[src/rtl/srt4_div_frontend_if.sv]
// Request, divider-side and result handshake signals of the SRT-4 divider front-end.
`default_nettype none

interface srt4_div_frontend_if #(
  parameter int WID = 8
);
  logic           in_valid;
  logic           in_ready;
  logic           in_signed;
  logic [WID-1:0] in_dividend;
  logic [WID-1:0] in_divisor;

  logic           div_valid;
  logic [WID-1:0] div_dividend;
  logic [WID-1:0] div_divisor;
  logic           div_ready;
  logic           div_error;
  logic [WID-1:0] div_quotient;
  logic [WID-1:0] div_remainder;

  logic           out_valid;
  logic           out_ready;
  logic [WID-1:0] out_quotient;
  logic [WID-1:0] out_remainder;
  logic           out_error;

  modport slave (
    input  in_valid, in_signed, in_dividend, in_divisor,
    input  div_ready, div_error, div_quotient, div_remainder,
    input  out_ready,
    output in_ready, div_valid, div_dividend, div_divisor,
    output out_valid, out_quotient, out_remainder, out_error
  );

  modport master (
    output in_valid, in_signed, in_dividend, in_divisor,
    output div_ready, div_error, div_quotient, div_remainder,
    output out_ready,
    input  in_ready, div_valid, div_dividend, div_divisor,
    input  out_valid, out_quotient, out_remainder, out_error
  );
endinterface

`default_nettype wire

[src/rtl/srt4_div_frontend.sv]
// ============================================================================
// srt4_div_frontend : signed/unsigned request front-end for the radix-4 SRT divider
// Rev 1.0
// ============================================================================
`default_nettype none

module srt4_div_frontend #(
  parameter int WID     = 8,
  parameter int TIMEOUT = 2*WID + 8
) (
  input  logic                 clk,
  input  logic                 rst_n,
  srt4_div_frontend_if.slave   bus
);

  localparam int CW = $clog2(TIMEOUT + 1);

  typedef enum logic [1:0] {
    S_IDLE  = 2'd0,
    S_ISSUE = 2'd1,
    S_WAIT  = 2'd2,
    S_DONE  = 2'd3
  } state_t;

  state_t         state_q;
  logic           in_ready_q;
  logic           div_valid_q;
  logic           out_valid_q;
  logic           out_error_q;
  logic [WID-1:0] div_dividend_q;
  logic [WID-1:0] div_divisor_q;
  logic [WID-1:0] out_quotient_q;
  logic [WID-1:0] out_remainder_q;
  logic [WID-1:0] dividend_q;
  logic           quo_neg_q;
  logic           rem_neg_q;
  logic [CW-1:0]  cnt_q;

  logic [WID-1:0] dvd_mag_d;
  logic [WID-1:0] dvs_mag_d;
  logic           quo_neg_d;
  logic           rem_neg_d;
  logic [WID-1:0] quo_fix_d;
  logic [WID-1:0] rem_fix_d;
  logic           abort_d;

  always_comb begin
    dvd_mag_d = bus.in_dividend;
    dvs_mag_d = bus.in_divisor;
    quo_neg_d = bus.in_signed & (bus.in_dividend[WID-1] ^ bus.in_divisor[WID-1]);
    rem_neg_d = bus.in_signed & bus.in_dividend[WID-1];
    if (bus.in_signed && bus.in_dividend[WID-1]) dvd_mag_d = ~bus.in_dividend + WID'(1);
    if (bus.in_signed && bus.in_divisor[WID-1])  dvs_mag_d = ~bus.in_divisor + WID'(1);

    quo_fix_d = quo_neg_q ? (~bus.div_quotient + WID'(1))  : bus.div_quotient;
    rem_fix_d = rem_neg_q ? (~bus.div_remainder + WID'(1)) : bus.div_remainder;

    // An error pulse outranks a coincident result pulse; the timeout only fires when idle.
    abort_d = bus.div_error | (~bus.div_ready & (cnt_q == CW'(TIMEOUT - 1)));
  end

  always_ff @(posedge clk or negedge rst_n) begin
    if (!rst_n) begin
      state_q         <= S_IDLE;
      in_ready_q      <= 1'b1;
      div_valid_q     <= 1'b0;
      out_valid_q     <= 1'b0;
      out_error_q     <= 1'b0;
      div_dividend_q  <= '0;
      div_divisor_q   <= '0;
      out_quotient_q  <= '0;
      out_remainder_q <= '0;
      dividend_q      <= '0;
      quo_neg_q       <= 1'b0;
      rem_neg_q       <= 1'b0;
      cnt_q           <= '0;
    end else begin
      div_valid_q <= 1'b0;
      unique case (state_q)
        S_IDLE: begin
          if (bus.in_valid) begin
            in_ready_q     <= 1'b0;
            quo_neg_q      <= quo_neg_d;
            rem_neg_q      <= rem_neg_d;
            dividend_q     <= bus.in_dividend;
            div_dividend_q <= dvd_mag_d;
            div_divisor_q  <= dvs_mag_d;
            if (bus.in_divisor == '0) begin
              state_q         <= S_DONE;
              out_valid_q     <= 1'b1;
              out_error_q     <= 1'b1;
              out_quotient_q  <= '1;
              out_remainder_q <= bus.in_dividend;
            end else begin
              state_q     <= S_ISSUE;
              div_valid_q <= 1'b1;
            end
          end
        end
        S_ISSUE: begin
          state_q <= S_WAIT;
          cnt_q   <= '0;
        end
        S_WAIT: begin
          if (abort_d) begin
            state_q         <= S_DONE;
            out_valid_q     <= 1'b1;
            out_error_q     <= 1'b1;
            out_quotient_q  <= '1;
            out_remainder_q <= dividend_q;
          end else if (bus.div_ready) begin
            state_q         <= S_DONE;
            out_valid_q     <= 1'b1;
            out_error_q     <= 1'b0;
            out_quotient_q  <= quo_fix_d;
            out_remainder_q <= rem_fix_d;
          end else begin
            cnt_q <= cnt_q + CW'(1);
          end
        end
        S_DONE: begin
          if (bus.out_ready) begin
            state_q         <= S_IDLE;
            in_ready_q      <= 1'b1;
            out_valid_q     <= 1'b0;
            out_error_q     <= 1'b0;
            out_quotient_q  <= '0;
            out_remainder_q <= '0;
          end
        end
        default: begin
          state_q    <= S_IDLE;
          in_ready_q <= 1'b1;
        end
      endcase
    end
  end

  assign bus.in_ready      = in_ready_q;
  assign bus.div_valid     = div_valid_q;
  assign bus.div_dividend  = div_dividend_q;
  assign bus.div_divisor   = div_divisor_q;
  assign bus.out_valid     = out_valid_q;
  assign bus.out_quotient  = out_quotient_q;
  assign bus.out_remainder = out_remainder_q;
  assign bus.out_error     = out_error_q;

endmodule

`default_nettype wire

[src/flat_wrapper.sv]
// flat-port wrapper written by rule: the top's interface ports become plain ports
module srt4_div_frontend_flat 
#(
  parameter int WID     = 8,
  parameter int TIMEOUT = 2*WID + 8
)
  (clk, rst_n, bus_in_valid, bus_in_signed, bus_in_dividend, bus_in_divisor, bus_div_ready, bus_div_error, bus_div_quotient, bus_div_remainder, bus_out_ready, bus_in_ready, bus_div_valid, bus_div_dividend, bus_div_divisor, bus_out_valid, bus_out_quotient, bus_out_remainder, bus_out_error);
  srt4_div_frontend_if #(.WID(WID)) bus_i ();
  input  logic clk;
  input  logic rst_n;
  input wire logic [$bits(bus_i.in_valid)-1:0] bus_in_valid;
  input wire logic [$bits(bus_i.in_signed)-1:0] bus_in_signed;
  input wire logic [$bits(bus_i.in_dividend)-1:0] bus_in_dividend;
  input wire logic [$bits(bus_i.in_divisor)-1:0] bus_in_divisor;
  input wire logic [$bits(bus_i.div_ready)-1:0] bus_div_ready;
  input wire logic [$bits(bus_i.div_error)-1:0] bus_div_error;
  input wire logic [$bits(bus_i.div_quotient)-1:0] bus_div_quotient;
  input wire logic [$bits(bus_i.div_remainder)-1:0] bus_div_remainder;
  input wire logic [$bits(bus_i.out_ready)-1:0] bus_out_ready;
  output wire logic [$bits(bus_i.in_ready)-1:0] bus_in_ready;
  output wire logic [$bits(bus_i.div_valid)-1:0] bus_div_valid;
  output wire logic [$bits(bus_i.div_dividend)-1:0] bus_div_dividend;
  output wire logic [$bits(bus_i.div_divisor)-1:0] bus_div_divisor;
  output wire logic [$bits(bus_i.out_valid)-1:0] bus_out_valid;
  output wire logic [$bits(bus_i.out_quotient)-1:0] bus_out_quotient;
  output wire logic [$bits(bus_i.out_remainder)-1:0] bus_out_remainder;
  output wire logic [$bits(bus_i.out_error)-1:0] bus_out_error;
  assign bus_i.in_valid = bus_in_valid;
  assign bus_i.in_signed = bus_in_signed;
  assign bus_i.in_dividend = bus_in_dividend;
  assign bus_i.in_divisor = bus_in_divisor;
  assign bus_i.div_ready = bus_div_ready;
  assign bus_i.div_error = bus_div_error;
  assign bus_i.div_quotient = bus_div_quotient;
  assign bus_i.div_remainder = bus_div_remainder;
  assign bus_i.out_ready = bus_out_ready;
  assign bus_in_ready = bus_i.in_ready;
  assign bus_div_valid = bus_i.div_valid;
  assign bus_div_dividend = bus_i.div_dividend;
  assign bus_div_divisor = bus_i.div_divisor;
  assign bus_out_valid = bus_i.out_valid;
  assign bus_out_quotient = bus_i.out_quotient;
  assign bus_out_remainder = bus_i.out_remainder;
  assign bus_out_error = bus_i.out_error;
  srt4_div_frontend #(.WID(WID), .TIMEOUT(TIMEOUT)) u_core (.clk(clk), .rst_n(rst_n), .bus(bus_i));
endmodule
[config.mk]
export PLATFORM = asap7
export DESIGN_NAME = srt4_div_frontend_flat
export DESIGN_NICKNAME = d
export VERILOG_FILES = /design/src/rtl/srt4_div_frontend_if.sv /design/src/rtl/srt4_div_frontend.sv /design/src/flat_wrapper.sv
export SDC_FILE = /design/constraint.sdc
export NUM_CORES = 1
export LEC_CHECK = 0
export ABC_AREA = 1
export BUFFER_PORTS_ARGS = -buffer_cell BUFx3_ASAP7_75t_R
export CORE_AREA = 1 1 10.4 10.6
export CORNER = TC
export CTS_CLUSTER_SIZE = 25
export DETAILED_ROUTE_END_ITERATION = 10
export DIE_AREA = 0 0 11.4 11.6
export PLACE_DENSITY = 0.95
export SYNTH_ARGS = -nofsm -noshare
export SYNTH_HDL_FRONTEND = slang
export SYNTH_SLANG_ARGS = --single-unit
[constraint.sdc]
# times in ps, capacitances in fF
create_clock -name clk -period 830 [get_ports clk]
set_input_delay 83 -clock clk [delete_from_list [all_inputs] [get_ports clk]]
set_output_delay 83 -clock clk [all_outputs]
set_load 0.5 [all_outputs]
After elaboration in Yosys (flattened, before gate mapping)
Index checks and enable logic that the tools add are counted.
Widths: inputs -> output; s select.

storage, ports and cells
  flip-flop bits (word level) = 53
  input port bits = 39
  output and inout bits = 36
  word-level logic and storage cells = 89

cells by class
  add/sub/neg operators = 5
  equality and inequality tests = 10
  mux-type cells = 39
  bitwise logic cells = 10
  reductions and logical operators = 12

operators with widths
  kind                 number
  $mux 8               13
  $pmux 8 s3           2
  $add 8x1->8 const B  4
  $not 8->8            4
  $mux 1               12
  $mux 2               5
  $mux 5               2
  $pmux 5 s2           1
  $reduce_and 3->1     3
  $logic_not 8->1      1
  $ne 2x2->1 const B   4
  $pmux 2 s4           1
  $pmux 1 s3           2
  $add 5x1->5 const B  1
  $eq 5x5->1 const B   1
  $reduce_and 5->1     1
  $eq 2x2->1 const B   2
  $reduce_bool 2->1    2
  $and 1x1->1          3
  $ne 3x2->1 const B   1
  $reduce_bool 3->1    1
  $eq 2x1->1 const B   1
  $logic_and 1x1->1    2
  $logic_not 2->1      1
  other kinds (6)      6

Longest topological paths before layout
Gate-level depths: netlist (run 1).

  word-level depth = 6
  depth in mapped cells = 9
  gate-level depth less buffers = 9

Worst setup path before layout (run 1)
No wires, ideal clock.

  path kind = reg2reg
  start point = register u_core.cnt_q[3]
  end point = register u_core.out_quotient_q[6] (netlist: u_core.bus.out_quotient[6])
  setup time = 27.7 ps
  arrival time = 253.8 ps
  data required time = 802.3 ps
  slack = 548.5 ps
  cell stages (with the launch flop) = 9
  path buffers = 1
  period minus slack after synthesis = 281.5 ps
  cells stage by stage = DFFASRHQNx1 > INVx3 > NOR3x1 > AOI21x1 > AOI21x1 > NAND2x2 > BUFx6f > OAI21x1 > OAI21x1

between the ends
  word-level cells in the longest chain between the ends = 5
  elaborated cells on any way between the ends = 7
  classes of those cells = eq/ne: 2; mux: 2; bitwise: 2; reduce/logical: 1

ends and longest elaborated chain
  item                                                      line                      RTL
  start, declared                                           srt4_div_frontend.sv:37   logic [CW-1:0] cnt_q;
  start signal, assigned                                    srt4_div_frontend.sv:118  cnt_q <= cnt_q + CW'(1);
  $eq 5x5->1 *                                              srt4_div_frontend.sv:59   abort_d = bus.div_error | (~bus.div_ready & (cnt_q == CW'(TIMEOUT - 1)));
  $and 1x1->1 *                                             srt4_div_frontend.sv:59
  $or 1x1->1 *                                              srt4_div_frontend.sv:59
  $ne 3x2->1 (no line) or $mux 8 (tied branches)            --
  $reduce_and 5->1 (no line) or $pmux 8 s3 (tied branches)  --
  end signal, assigned                                      srt4_div_frontend.sv:115  out_quotient_q <= quo_fix_d;
  end, declared                                             srt4_div_frontend.sv:32   logic [WID-1:0] out_quotient_q;

Every way passes the cells marked *; elsewhere a longest branch is shown, timed or not.
A chain may end at the register's enable or synchronous reset.

Final worst setup path (run 1)
  start point = register u_core.state_q[1]
  end point = register u_core.div_dividend_q[6] (netlist: u_core.bus.div_dividend[6])

between the ends
  word-level cells in the longest chain between the ends = 2

ends and longest elaborated chain
  item                        line                     RTL
  start, declared             srt4_div_frontend.sv:25  state_t state_q;
  start signal, assigned      srt4_div_frontend.sv:64  state_q <= S_IDLE;
  start signal, assigned      srt4_div_frontend.sv:89  state_q <= S_DONE;
  start signal, assigned      srt4_div_frontend.sv:95  state_q <= S_ISSUE;
  $logic_not 2->1             srt4_div_frontend.sv:79  unique case (state_q)
  $reduce_and 2->1 (no line)  --
  end signal, assigned        srt4_div_frontend.sv:86  div_dividend_q <= dvd_mag_d;
  end, declared               srt4_div_frontend.sv:30  logic [WID-1:0] div_dividend_q;

No other way between the ends.

==> results of run 1 <==
[metrics by stage]
stage / setup slack (ps) / cell area, um2 / hold slack [ps] / util [%]
2_1_floorplan: 549 / 53.7 / 54.8 / -
4_1_cts: 411 / 61.9 / 31.4 / 70.1
5_1_grt: 413 / 62.1 / 31.0 / 70.3
3_5_place_dp: 417 / 61.2 / 57.5 / 69.3
6_report: 429 / 62.1 / 32.7 / 70.3
3_3_place_gp: 426 / 61.2 / 56.4 / 69.3
[cell usage in the layout (no fill, tap or decap)]
cell type	instances
BUFx3	75
INVx1	70
DFFASRHQNx1	52
TIEHIx1	52
OAI21x1	47
NOR2x1	42
AO21x1	34
AOI21x1	26
NAND2x1	25
AND2x2	15
XOR2x2	13
OA21x2	11
AND3x1	10
XNOR2x2	7
BUFx2	6
INVx3	3
NAND3x1	3
NAND2x2	3
NOR3x1	3
NOR2x2	2
INVx2	2
OR3x1	2
OR4x1	2
AOI211x1	2
AND4x1	1
NOR3x2	1
OA211x2	1
AO32x1	1
AO31x2	1
AOI22x1	1
BUFx10	1
BUFx6f	1
[final timing paths]
path	slack (ps)	from	to
worst max-delay path	429	u_core.state_q[1]	u_core.bus.div_dividend[6]
worst min-delay path	33	bus_out_ready	u_core.state_q[1]
worst max register to register	429	u_core.state_q[1]	u_core.bus.div_dividend[6]
worst min register to register	55	u_core.bus.div_divisor[7]	u_core.bus.div_divisor[7]
max in group asynchronous	720	rst_n	u_core.bus.in_ready
min in group asynchronous	40	rst_n	u_core.bus.out_quotient[4]
[routing by layer]
| layer | vias to the layer above | track usage, % | part of all wire (%) | wire length [um] |
|---|---|---|---|---|
| M1 | 1435 | - | - | - |
| M2 | 1963 | 20.1 | 34 | 320 |
| M3 | 222 | 18.8 | 50 | 470 |
| M4 | 40 | 3.02 | 12 | 115 |
| M5 | 0 | 2.40 | 3.6 | 34 |
| M6 | 0 | 0 | 0 | 0 |
| M7 | - | 0 | 0 | 0 |
[worst max-delay path: cells and delay by family, from the launching register on]
kind	cells	cell delay (ps)
AND/OR/NAND/NOR	3	140
flip-flops	1	112
AO/OA/AOI/OAI	1	10
buffers and inverters	2	114
[registers in the layout (all words and copies together), names as in the netlist]
signal	count
u_core.bus.div_divisor	8
u_core.bus.out_quotient	8
u_core.bus.out_remainder	8
u_core.dividend_q	8
u_core.bus.div_dividend	7
u_core.cnt_q	5
u_core.state_q	2
u_core.bus.div_valid	1
u_core.bus.in_ready	1
u_core.bus.out_error	1
u_core.bus.out_valid	1
u_core.quo_neg_q	1
u_core.rem_neg_q	1
[area by class of cell]
cell class | instances | area (um2)
Multi-Input combinational cell | 253 | 27.3
Fill cell | 446 | 26.2
Sequential cell | 52 | 19.7
Timing Repair Buffer | 76 | 6.71
Inverter | 74 | 3.32
Tie cell | 52 | 2.27
Tap cell | 70 | 2.04
Clock buffer | 7 | 0.642
Clock inverter | 1 | 0.0729
[cell usage after synthesis]
cell         count  area share (%)
AND4x1           1            0.20
AO32x1           1            0.23
AOI21x1         26             5.9
BUFx6f           3            0.85
AO31x2           1            0.45
TIEHIx1          1           0.085
AND2x2          15             2.5
NAND3x1          3            0.93
XOR2x2          13             4.0
NAND2x1         25             4.2
AOI22x1          1            0.28
NAND2x2          3            0.85
XNOR2x2          7             2.2
BUFx3            1            0.17
DFFASRHQNx1     52              38
OA211x2          1            0.23
INVx1           70             5.9
OAI21x1         47              11
NOR2x2           2            0.57
OR4x1            2            0.40
OA21x2          11             2.2
OR3x1            2            0.34
NOR3x1           3            0.93
AO21x1          34             5.8
NOR3x2           1            0.57
INVx2            2            0.23
NOR2x1          42             7.1
BUFx2            8             1.1
INVx3            2            0.28
AOI211x1         2            0.68
AND3x1          10             1.7
[kinds of logic after synthesis]
| kind of cell | count (synthesis) |
|---|---|
| XOR/XNOR | 20 |
| AO/OA/AOI/OAI | 124 |
| AND/OR/NAND/NOR | 109 |
| other | 1 |
| buffers and inverters | 86 |
| flip-flops | 52 |
[power by group]
group	internal, mW	switching [mW]	leakage, nW	total, mW
logic	0.109	0.132	31.4	0.240
registers	0.119	0.0263	8.78	0.146
clock network	0.0129	0.0233	0.793	0.0362
total	0.241	0.181	41.0	0.422
==> summary.md, run 1 <==
| Metric | Value |
|---|---|
| Rel. slew slack | `41.6%` |
| Post-CTS Hold Fix Bufs | `0` |
| Post-CTS resize count | `0` |
| Post-layout minimum cycle time | `401 ps` |
| Worst Path Required | `a little under 900 ps` |
| Reg clk slew, reported paths | `around 46 ps` |
| Hold Path Class | `input pin to flip-flop` |
| Std cell rows | `35` |
| H-Tree Depth | `2` |
| Ports | `75` |
| Full die area | `around 130 um2` |
| HPWL after detailed placement | `788 um` |
| Routed vias/inst | `6.26` |
| Nets@finish | `553` |
| Sequential area share after synthesis | `38.3%` |
| Final period util | `around 48%` |
| TNS Setup | `0 ps` |
| Measured slew at the worst slew-check pin | `187 ps` |
| P_leak | `41.0 nW` |
| Complex-gate fraction of the synthesized area | `26.4%` |
| Largest net degree at the start of global routing | `53` |
| Slowest CP cell | `DFFASRHQNx1` |
| Simple-gate portion of the synthesized area | `20.4%` |
| Vias | `between 3000 and 4000` |
| WL/cell | `roughly 1.6 um` |
| Status | `completed` |
| First-pass GRT wire length | `approximately 1.6 mm` |
| Placed Cells | `576` |
| P per Cell Area | `just under 7000 nW/um2` |
| CP Class | `flip-flop to flip-flop` |
| Critical path data arrival time | `439 ps` |
| Die Ht | `about 12 um` |
| DRT Pass-1 Iters | `2` |
| Layout area overhead | `20.6%` |
| Critical Path Sink Type | `flip-flop` |
| CTS sink cnt | `52` |
| Synth Register Bits | `52` |
| Final Setup Violations | `0` |
| Maximum VDD drop | `approximately 3000 uV` |
| Antenna diode count | `0` |
| Final Total Pwr | `422 uW` |
| Routability cong. | `0.576` |
| Final hold violations | `0` |
| CP peak stage delay | `112 ps` |
| Most frequent CP cell | `NAND2x1` |
| CORE AREA | `slightly below 90 um2` |
| Critical path peak fanout | `24` |
| Total Routed Length | `942 um` |
| R2R cell count | `6` |
| Mean Syn Cell Area | `0.131 um2` |
| Synthesized-area fraction occupied by adder cells | `0%` |
| Routed Antenna Nets | `0` |
| GRT Total Usage | `9.09%` |
| Starting density of the core | `58.3%` |
| Clock Tree Root | `BUFx2` |
| Vias in the first global route | `3601` |
| MaxCap Viol Count | `0` |
| RSZ-0062 raised after global routing | `false` |
| Crit-path cells | `NAND2x1 -> NOR2x1 -> BUFx3 -> INVx1 -> NAND2x1 -> OAI21x1` |
| Final Max Tran Viols | `0` |
| Synth unique cells | `31` |
| Worst hold stages | `2` |
| Fraction of layout cells with a size suffix above 1 | `27.6%` |
| Clock latency on the worst-skew pair | `58 ps` |
| Post-synthesis xor/xnor area fraction | `6.23%` |
| Layout Skew | `5.67 ps` |
| CTS tree | `built` |
| Fmax | `2.50 GHz` |
| YS warnings | `1` |
| Synth Instances | `392` |
| Mapped cell area | `slightly above 50 um2` |
| Remaining DRCs | `0` |
| Setup bufs post-CTS | `0` |
| CP startpoint kind | `flip-flop` |
| CTS buffer count | `5` |
| Width of the die | `~11 um` |
| Total grt overflow | `0` |
| Largest family of logic cells by synthesized area | `compound AO/OA/AOI/OAI gates` |
| Clock buffer depth | `2` |
| PortBufs | `74` |
| Initial DRC Count | `75` |
| Final Non-Filler Cells | `585` |
Note: power is estimated with default switching activity, not from simulation.
==> run 2, diff against run 1 <==
- ABC_AREA: 1 -> 0
- PLACE_DENSITY: 0.95 -> 0.91
- clock period: 830 -> 395 ps (I/O delays scaled with it)
==> summary.md, run 2 <==
| Metric | Value |
|---|---|
| Die Ht | `11.6 um (unchanged)` |
| Mapped cell area | `47.6 um2 (was 51.5 um2)` |
| Total grt overflow | `0 (unchanged)` |
| Largest net degree at the start of global routing | `53 (unchanged)` |
| Fraction of layout cells with a size suffix above 1 | `39.0% (was 27.6%)` |
| Combinational share of power | `54.6% (was 56.9%)` |
| Final hold violations | `7 (was 0)` |
| Critical path peak fanout | `18 (was 24)` |
| Nets@finish | `512 (was 553)` |
| Fmax | `2.85 GHz (was 2.50 GHz)` |
| CTS sink cnt | `52 (unchanged)` |
| Routability cong. | `0.619 (was 0.576)` |
| Synth Register Bits | `52 (unchanged)` |
| CP Class | `flip-flop to flip-flop (unchanged)` |
| Filler cell count in the final layout | `470 (was 446)` |
| Starting density of the core | `53.9% (was 58.3%)` |
| Rel. slew slack | `47.3% (was 41.6%)` |
| Maximum VDD drop | `4970 uV (was 3070 uV)` |
| Routed vias/inst | `6.54 (was 6.26)` |
| MaxCap Viol Count | `0 (unchanged)` |
| Post-synth top cells | `57 x INVx1, 52 x DFFASRHQNx1, 25 x OA21x2 (was 70 x INVx1, 52 x DFFASRHQNx1, 47 x OAI21x1)` |
| Sw frac | `36.0% (was 42.9%)` |
| CTS tree | `built (unchanged)` |
| P_leak | `39.4 nW (was 41.0 nW)` |
| Failing checks | `hold timing` |
| Placed Cells | `529 (was 576)` |
| P per Cell Area | `14500 nW/um2 (was 6800 nW/um2)` |
| Clock Tree Root | `BUFx2 (unchanged)` |
| CTS buffer count | `5 (unchanged)` |
| Worst hold slack | `-3.07 ps (was 32.7 ps)` |
| RSZ-0062 raised after global routing | `false (unchanged)` |
| Routed Antenna Nets | `0 (unchanged)` |
| Synth area leaders | `DFFASRHQNx1 41%, XNOR2x2 5.4%, OA21x2 5.4%, INVx1 5.2%, AO21x1 4.4% (was DFFASRHQNx1 38%, OAI21x1 11%, NOR2x1 7.1%, INVx1 5.9%, AOI21x1 5.9%)` |
| Synth top area share | `41.4% (was 38.3%)` |
| Measured slew at the worst slew-check pin | `169 ps (was 187 ps)` |
| Critical Path Sink Type | `flip-flop (unchanged)` |
| Clock Power Share | `8.6% (about the same)` |
| Dominant synthesized flop cell | `DFFASRHQNx1 (unchanged)` |
| CORE AREA | `88.3 um2 (unchanged)` |
| Layout Skew | `5.98 ps (was 5.67 ps)` |
| Std cell rows | `35 (unchanged)` |
| Full die area | `132 um2 (unchanged)` |
| WL/cell | `1.76 um (was 1.61 um)` |
| Pint | `542 uW (was 241 uW)` |
| Clock buffer depth | `2 (unchanged)` |
| Reg clk slew, reported paths | `43 ps (was 46 ps)` |
| YS warnings | `1 (unchanged)` |
| H-Tree Depth | `2 (unchanged)` |
| Status | `complete, but fails checks (was completed)` |
| Largest area contributor in the netlist | `DFFASRHQNx1 (unchanged)` |
| CP startpoint kind | `flip-flop (unchanged)` |
| Synth unique cells | `30 (was 31)` |
| Layout area overhead | `22.9% (was 20.6%)` |
| Total Routed Length | `960 um (was 942 um)` |
| Detail Route M3 WL | `491 um (was 470 um)` |
| Final Setup Violations | `0 (unchanged)` |
| Vias in the first global route | `3475 (was 3601)` |
| Post-layout minimum cycle time | `351 ps (was 401 ps)` |
| Asr flop ratio synth | `100% (unchanged)` |
| PortBufs | `74 (unchanged)` |
| Mean Syn Cell Area | `0.137 um2 (was 0.131 um2)` |
| M2 wire length | `333 um (was 320 um)` |
| First-pass GRT wire length | `1.60 mm (was 1.62 mm)` |
| Commonest cells after routing, fill and taps aside | `78 x BUFx3, 57 x INVx1, 52 x DFFASRHQNx1, 52 x TIEHIx1, 25 x OA21x2 (was 75 x BUFx3, 70 x INVx1, 52 x DFFASRHQNx1, 52 x TIEHIx1, 47 x OAI21x1)` |
| Final period util | `88.9% (was 48.3%)` |
| Worst Path Required | `436 ps (was 868 ps)` |
| Vias | `3558 (was 3660)` |
| Commonest non-fill, non-tap cell in the layout | `BUFx3 (unchanged)` |
| HPWL after detailed placement | `738 um (was 788 um)` |
| DRT Pass-1 Iters | `4 (was 2)` |
| GRT Total Usage | `9.01% (was 9.09%)` |
| Switch Pwr | `305 uW (was 181 uW)` |
| Sequential area share after synthesis | `41.4% (was 38.3%)` |
| Clock latency on the worst-skew pair | `58 ps (about the same)` |
| M4 wire length | `102 um (was 115 um)` |
| TNS Setup | `0 ps (unchanged)` |
| Final Max Tran Viols | `0 (unchanged)` |
| Initial DRC Count | `119 (was 75)` |
| Antenna diode count | `0 (unchanged)` |
| Synth Instances | `348 (was 392)` |
| Width of the die | `11.4 um (unchanged)` |
| Final Non-Filler Cells | `544 (was 585)` |
| Sequential power share | `36.8% (was 34.5%)` |
| Remaining DRCs | `0 (unchanged)` |
| Ports | `75 (unchanged)` |
| Most frequent cell after synthesis | `INVx1 (unchanged)` |
| Hold Path Class | `input pin to asynchronous set/reset pin (was input pin to flip-flop)` |
| Critical path data arrival time | `392 ps (was 439 ps)` |
-- run 2: changes by cell type after synthesis, sizes merged, moves of 10 or more --
cell and delta:
OAI21 -37, NOR2 -35, AOI21 -20, OR3 +19, INV -17, NAND2 -16
OA21 +14, OA211 +13, OR2 +11, AO21 -10
-- run 2: worst paths after layout --
path                       cells after the start                    endpoint           startpoint  slack (ps)
min in group clk                               3         u_core.bus.in_ready         bus_in_valid           6
max in group asynchronous                      1         u_core.bus.in_ready                rst_n         329
setup reg to reg                               5  u_core.bus.out_quotient[7]    u_core.state_q[1]          44
hold / removal                                 1        u_core.bus.out_error                rst_n          -3
hold reg to reg                                1         u_core.bus.in_ready  u_core.bus.in_ready          55
setup / recovery                               5  u_core.bus.out_quotient[7]    u_core.state_q[1]          44
-- run 2: metal layers --
| layer | vias up | part of all wire (%) | track usage [%] |
|---|---|---|---|
| M1 | 1364 | - | - |
| M2 | 1896 | 35 | 19.4 |
| M3 | 252 | 51 | 19.1 |
| M4 | 46 | 11 | 2.78 |
| M5 | 0 | 3.2 | 2.49 |
| M6 | 0 | 0 | 0 |
| M7 | - | 0 | 0 |
-- run 2: worst max-delay path, cell delays in order, from the launching register on --
cell and delay [ps]:
DFFASRHQNx1 104, NOR2x1 38, AND2x2 31, AOI211x1 31, NAND2x2 83, AO22x1 44
-- run 2: metrics by stage --
step | worst slack (ps) | hold slack (ps) | util [%] | power (mW) | area (um2)
after floorplan | 107 | 12.8 | - | 0.656 | 49.8
after global placement | 64.8 | 56.4 | 64.9 | 0.770 | 57.3
after detailed placement | 52.0 | 57.5 | 64.9 | 0.780 | 57.3
after CTS | 47.8 | 0.531 | 66.2 | 0.850 | 58.4
after global routing | 26.4 | 1.08 | 66.2 | 0.880 | 58.5
final | 43.8 | -3.07 | 66.2 | 0.848 | 58.5
-- run 2: what timing repair did --
| item | 4_1_cts | 5_1_grt |
|---|---|---|
| hold buffers | 6 | 1 |
| hold endpoints to repair | 6 | 1 |
| setup buffers | 0 | 0 |
| gates resized for setup | 0 | 0 |
-- run 2: kinds of logic after synthesis --
logic type             after synthesis  share of synthesized area [%]
other                                1                         0.0919
buffers and inverters               75                           8.15
flip-flops                          52                           41.4
AND/OR/NAND/NOR                     98                           18.9
AO/OA/AOI/OAI                       98                           23.4
XOR/XNOR                            24                           8.09
-- run 2: power by group through the flow --
stage               clock network (mW)  logic (mW)  registers, mW
global route                    0.0772       0.487          0.316
detailed placement                   0       0.462          0.318
finish                          0.0732       0.463          0.312
CTS                             0.0742       0.464          0.312
floorplan                            0       0.353          0.303
global placement                     0       0.454          0.316
-- run 2: cell type report --
type	count	area [um2]	area share (%)
clock buffers	8	0.685	1.17
inverters	57	2.49	4.26
tie cells	52	2.27	3.89
multi-input cells	220	23.9	40.9
flip-flops and latches	52	19.7	33.7
well taps	70	2.04	3.49
repair buffers	85	7.33	12.5
==> run 3, diff against run 2 <==
- SETUP_SLACK_MARGIN: default -> 50.0
- SLEW_MARGIN: default -> 20
==> summary.md, run 3 (synthesis gave the netlist of run 2 again) <==
| Metric | Value |
|---|---|
| Status | `complete, but fails checks (unchanged)` |
| Failing checks | `hold timing (unchanged)` |
| HPWL after detailed placement | `738 um (unchanged)` |
| CTS buffer count | `5 (unchanged)` |
| Clock Tree Root | `BUFx2 (unchanged)` |
| Critical Path Sink Type | `flip-flop (unchanged)` |
| Crit path capture | `u_core.bus.out_remainder[6] (was u_core.bus.out_quotient[7])` |
| CTS tree | `built (unchanged)` |
| Post-layout minimum cycle time | `326 ps (was 351 ps)` |
| Final Non-Filler Cells | `546 (was 544)` |
| Die Ht | `11.6 um (unchanged)` |
| Measured slew at the worst slew-check pin | `171 ps (was 169 ps)` |
| Width of the die | `11.4 um (unchanged)` |
| Vias | `3591 (was 3558)` |
| Crit Reg-Reg Startpoint | `u_core.cnt_q[0] (was u_core.state_q[1])` |
| Nets@finish | `514 (was 512)` |
| Crit Reg-Reg Endpoint | `u_core.bus.out_remainder[6] (was u_core.bus.out_quotient[7])` |
| Commonest cells after routing, fill and taps aside | `79 x BUFx3, 57 x INVx1, 52 x DFFASRHQNx1, 52 x TIEHIx1, 25 x OA21x2 (was 78 x BUFx3, 57 x INVx1, 52 x DFFASRHQNx1, 52 x TIEHIx1, 25 x OA21x2)` |
| Slowest CP cell | `DFFASRHQNx1 (unchanged)` |
| Worst setup path startpoint | `u_core.cnt_q[0] (was u_core.state_q[1])` |
| Routed Antenna Nets | `0 (unchanged)` |
| P_leak | `39.7 nW (was 39.4 nW)` |
| CP Class | `flip-flop to flip-flop (unchanged)` |
| Final Setup Violations | `0 (unchanged)` |
| Layout area overhead | `23.4% (was 22.9%)` |
| Cell Area, Placed | `57.3 um2 (unchanged)` |
| Layout Skew | `5.52 ps (was 5.98 ps)` |
| Finished Cell Area | `58.7 um2 (was 58.5 um2)` |
| P per Cell Area | `14600 nW/um2 (was 14500 nW/um2)` |
| Total grt overflow | `0 (unchanged)` |
| Final Max Tran Viols | `0 (unchanged)` |
| Filler cell count in the final layout | `466 (was 470)` |
| Commonest non-fill, non-tap cell in the layout | `BUFx3 (unchanged)` |
| Vias in the first global route | `3483 (was 3475)` |
| Crit-path cells | `NOR3x1 -> AO31x2 -> OA31x2 -> NAND2x2 -> BUFx3 -> AOI22x1 (was NOR2x1 -> AND2x2 -> AOI211x1 -> NAND2x2 -> AO22x1)` |
| Placed Cells | `529 (unchanged)` |
| GRT Total Usage | `9.00% (was 9.01%)` |
| Reg clk slew, reported paths | `43 ps (about the same)` |
| Final hold violations | `8 (was 7)` |
| Critical path data arrival time | `364 ps (was 392 ps)` |
| H-Tree Depth | `2 (unchanged)` |
| Maximum VDD drop | `4240 uV (was 4970 uV)` |
| Crit-path leading delay family | `compound AO/OA/AOI/OAI gates (was simple AND/OR/NAND/NOR gates)` |
| Worst Path Required | `433 ps (was 436 ps)` |
| Critical path peak fanout | `18 (unchanged)` |
| Routed vias/inst | `6.58 (was 6.54)` |
| Starting density of the core | `53.9% (unchanged)` |
| Hold Path Class | `input pin to asynchronous set/reset pin (unchanged)` |
| Largest net degree at the start of global routing | `53 (unchanged)` |
| TNS Setup | `0 ps (unchanged)` |
| WP depth | `6 (was 5)` |
| Std cell rows | `35 (unchanged)` |
| Ports | `75 (unchanged)` |
| Worst hold slack | `-2.92 ps (was -3.07 ps)` |
| PortBufs | `74 (unchanged)` |
| Fmax | `3.07 GHz (was 2.85 GHz)` |
| CTS sink cnt | `52 (unchanged)` |
| DRT Pass-1 Iters | `4 (unchanged)` |
| R2r setup slk | `69 ps (was 44 ps)` |
| Buffers plus inverters on the worst setup path | `1 (was 0)` |
| First-pass GRT wire length | `1.60 mm (about the same)` |
| WL/cell | `1.76 um (about the same)` |
| Total Routed Length | `962 um (was 960 um)` |
| Routability cong. | `0.619 (unchanged)` |
| CP peak stage delay | `91 ps (was 104 ps)` |
| CORE AREA | `88.3 um2 (unchanged)` |
| Clock buffer depth | `2 (unchanged)` |
| CP startpoint kind | `flip-flop (unchanged)` |
| R2R cell count | `6 (was 5)` |
| Remaining DRCs | `0 (unchanged)` |
| Clock latency on the worst-skew pair | `58 ps (about the same)` |
| Rel. slew slack | `46.7% (was 47.3%)` |
| Full die area | `132 um2 (unchanged)` |
| Fraction of layout cells with a size suffix above 1 | `39.3% (was 39.0%)` |
| RSZ-0062 raised after global routing | `false (unchanged)` |
| Initial DRC Count | `144 (was 119)` |
| Antenna diode count | `0 (unchanged)` |
| Final period util | `82.6% (was 88.9%)` |
| MaxCap Viol Count | `0 (unchanged)` |
-- run 3: cell types whose count changed in the layout (fill, tap and decap cells not counted), sizes merged --
cell and change:
BUF +2
-- run 3: through the flow --
step	power [mW]	worst slack [ps]	util [%]
after floorplan	0.656	107	-
after global placement	0.770	64.8	64.9
after detailed placement	0.780	52.0	64.9
after CTS	0.859	72.1	66.4
after global routing	0.889	57.8	66.5
final	0.856	68.9	66.5
-- run 3: report_power, final --
group,switching (mW),internal [mW]
registers,0.0532,0.259
clock network,0.0469,0.0263
logic,0.207,0.264
-- run 3: cell type report --
| cell class | count | area [um2] | share of cell area [%] |
|---|---|---|---|
| sequential | 52 | 19.7 | 33.6 |
| timing repair buffer | 87 | 7.57 | 12.9 |
| multi-input combinational | 220 | 23.9 | 40.8 |
| tie | 52 | 2.27 | 3.87 |
| clock buffer | 8 | 0.685 | 1.17 |
| inverter | 57 | 2.49 | 4.25 |
| tap | 70 | 2.04 | 3.48 |
-- run 3: what timing repair did --
item,CTS,global route
endpoints found under the hold margin,6,1
hold buffers,6,1
endpoints found under the setup margin,3,0
resized for setup,0,0
setup buffers,2,0
-- run 3: how the worst min path moves through the flow --
| stage | cells after the start | from | slack [ps] | endpoint |
|---|---|---|---|---|
| 2_1_floorplan | 0 | rst_n | 13 | u_core.bus.in_ready |
| 4_1_cts | 2 | bus_in_dividend[1] | 0.5 | u_core.dividend_q[1] |
| 6_report | 1 | rst_n | -3 | u_core.bus.out_error |
| 3_3_place_gp | 1 | u_core.bus.in_ready | 56 | u_core.bus.in_ready |
| 5_1_grt | 1 | rst_n | 1 | u_core.bus.out_error |
| 3_5_place_dp | 1 | u_core.bus.div_dividend[7] | 58 | u_core.bus.div_dividend[7] |
-- run 3: worst reg2reg max path: stages, from the launching register on --
cell         delay [ps]
DFFASRHQNx1          91
NOR3x1               27
AO31x2               51
OA31x2               65
NAND2x2              17
BUFx3                35
AOI22x1              20
-- run 3: routing by layer --
metal  global-route usage [%]  routed length [um]  vias up
M7                          0                   0        -
M6                          0                   0        0
M5                       2.49                  32        0
M4                       2.78                 105       53
M3                       19.3                 495      251
M2                       19.2                 328     1919
M1                          -                   -     1368
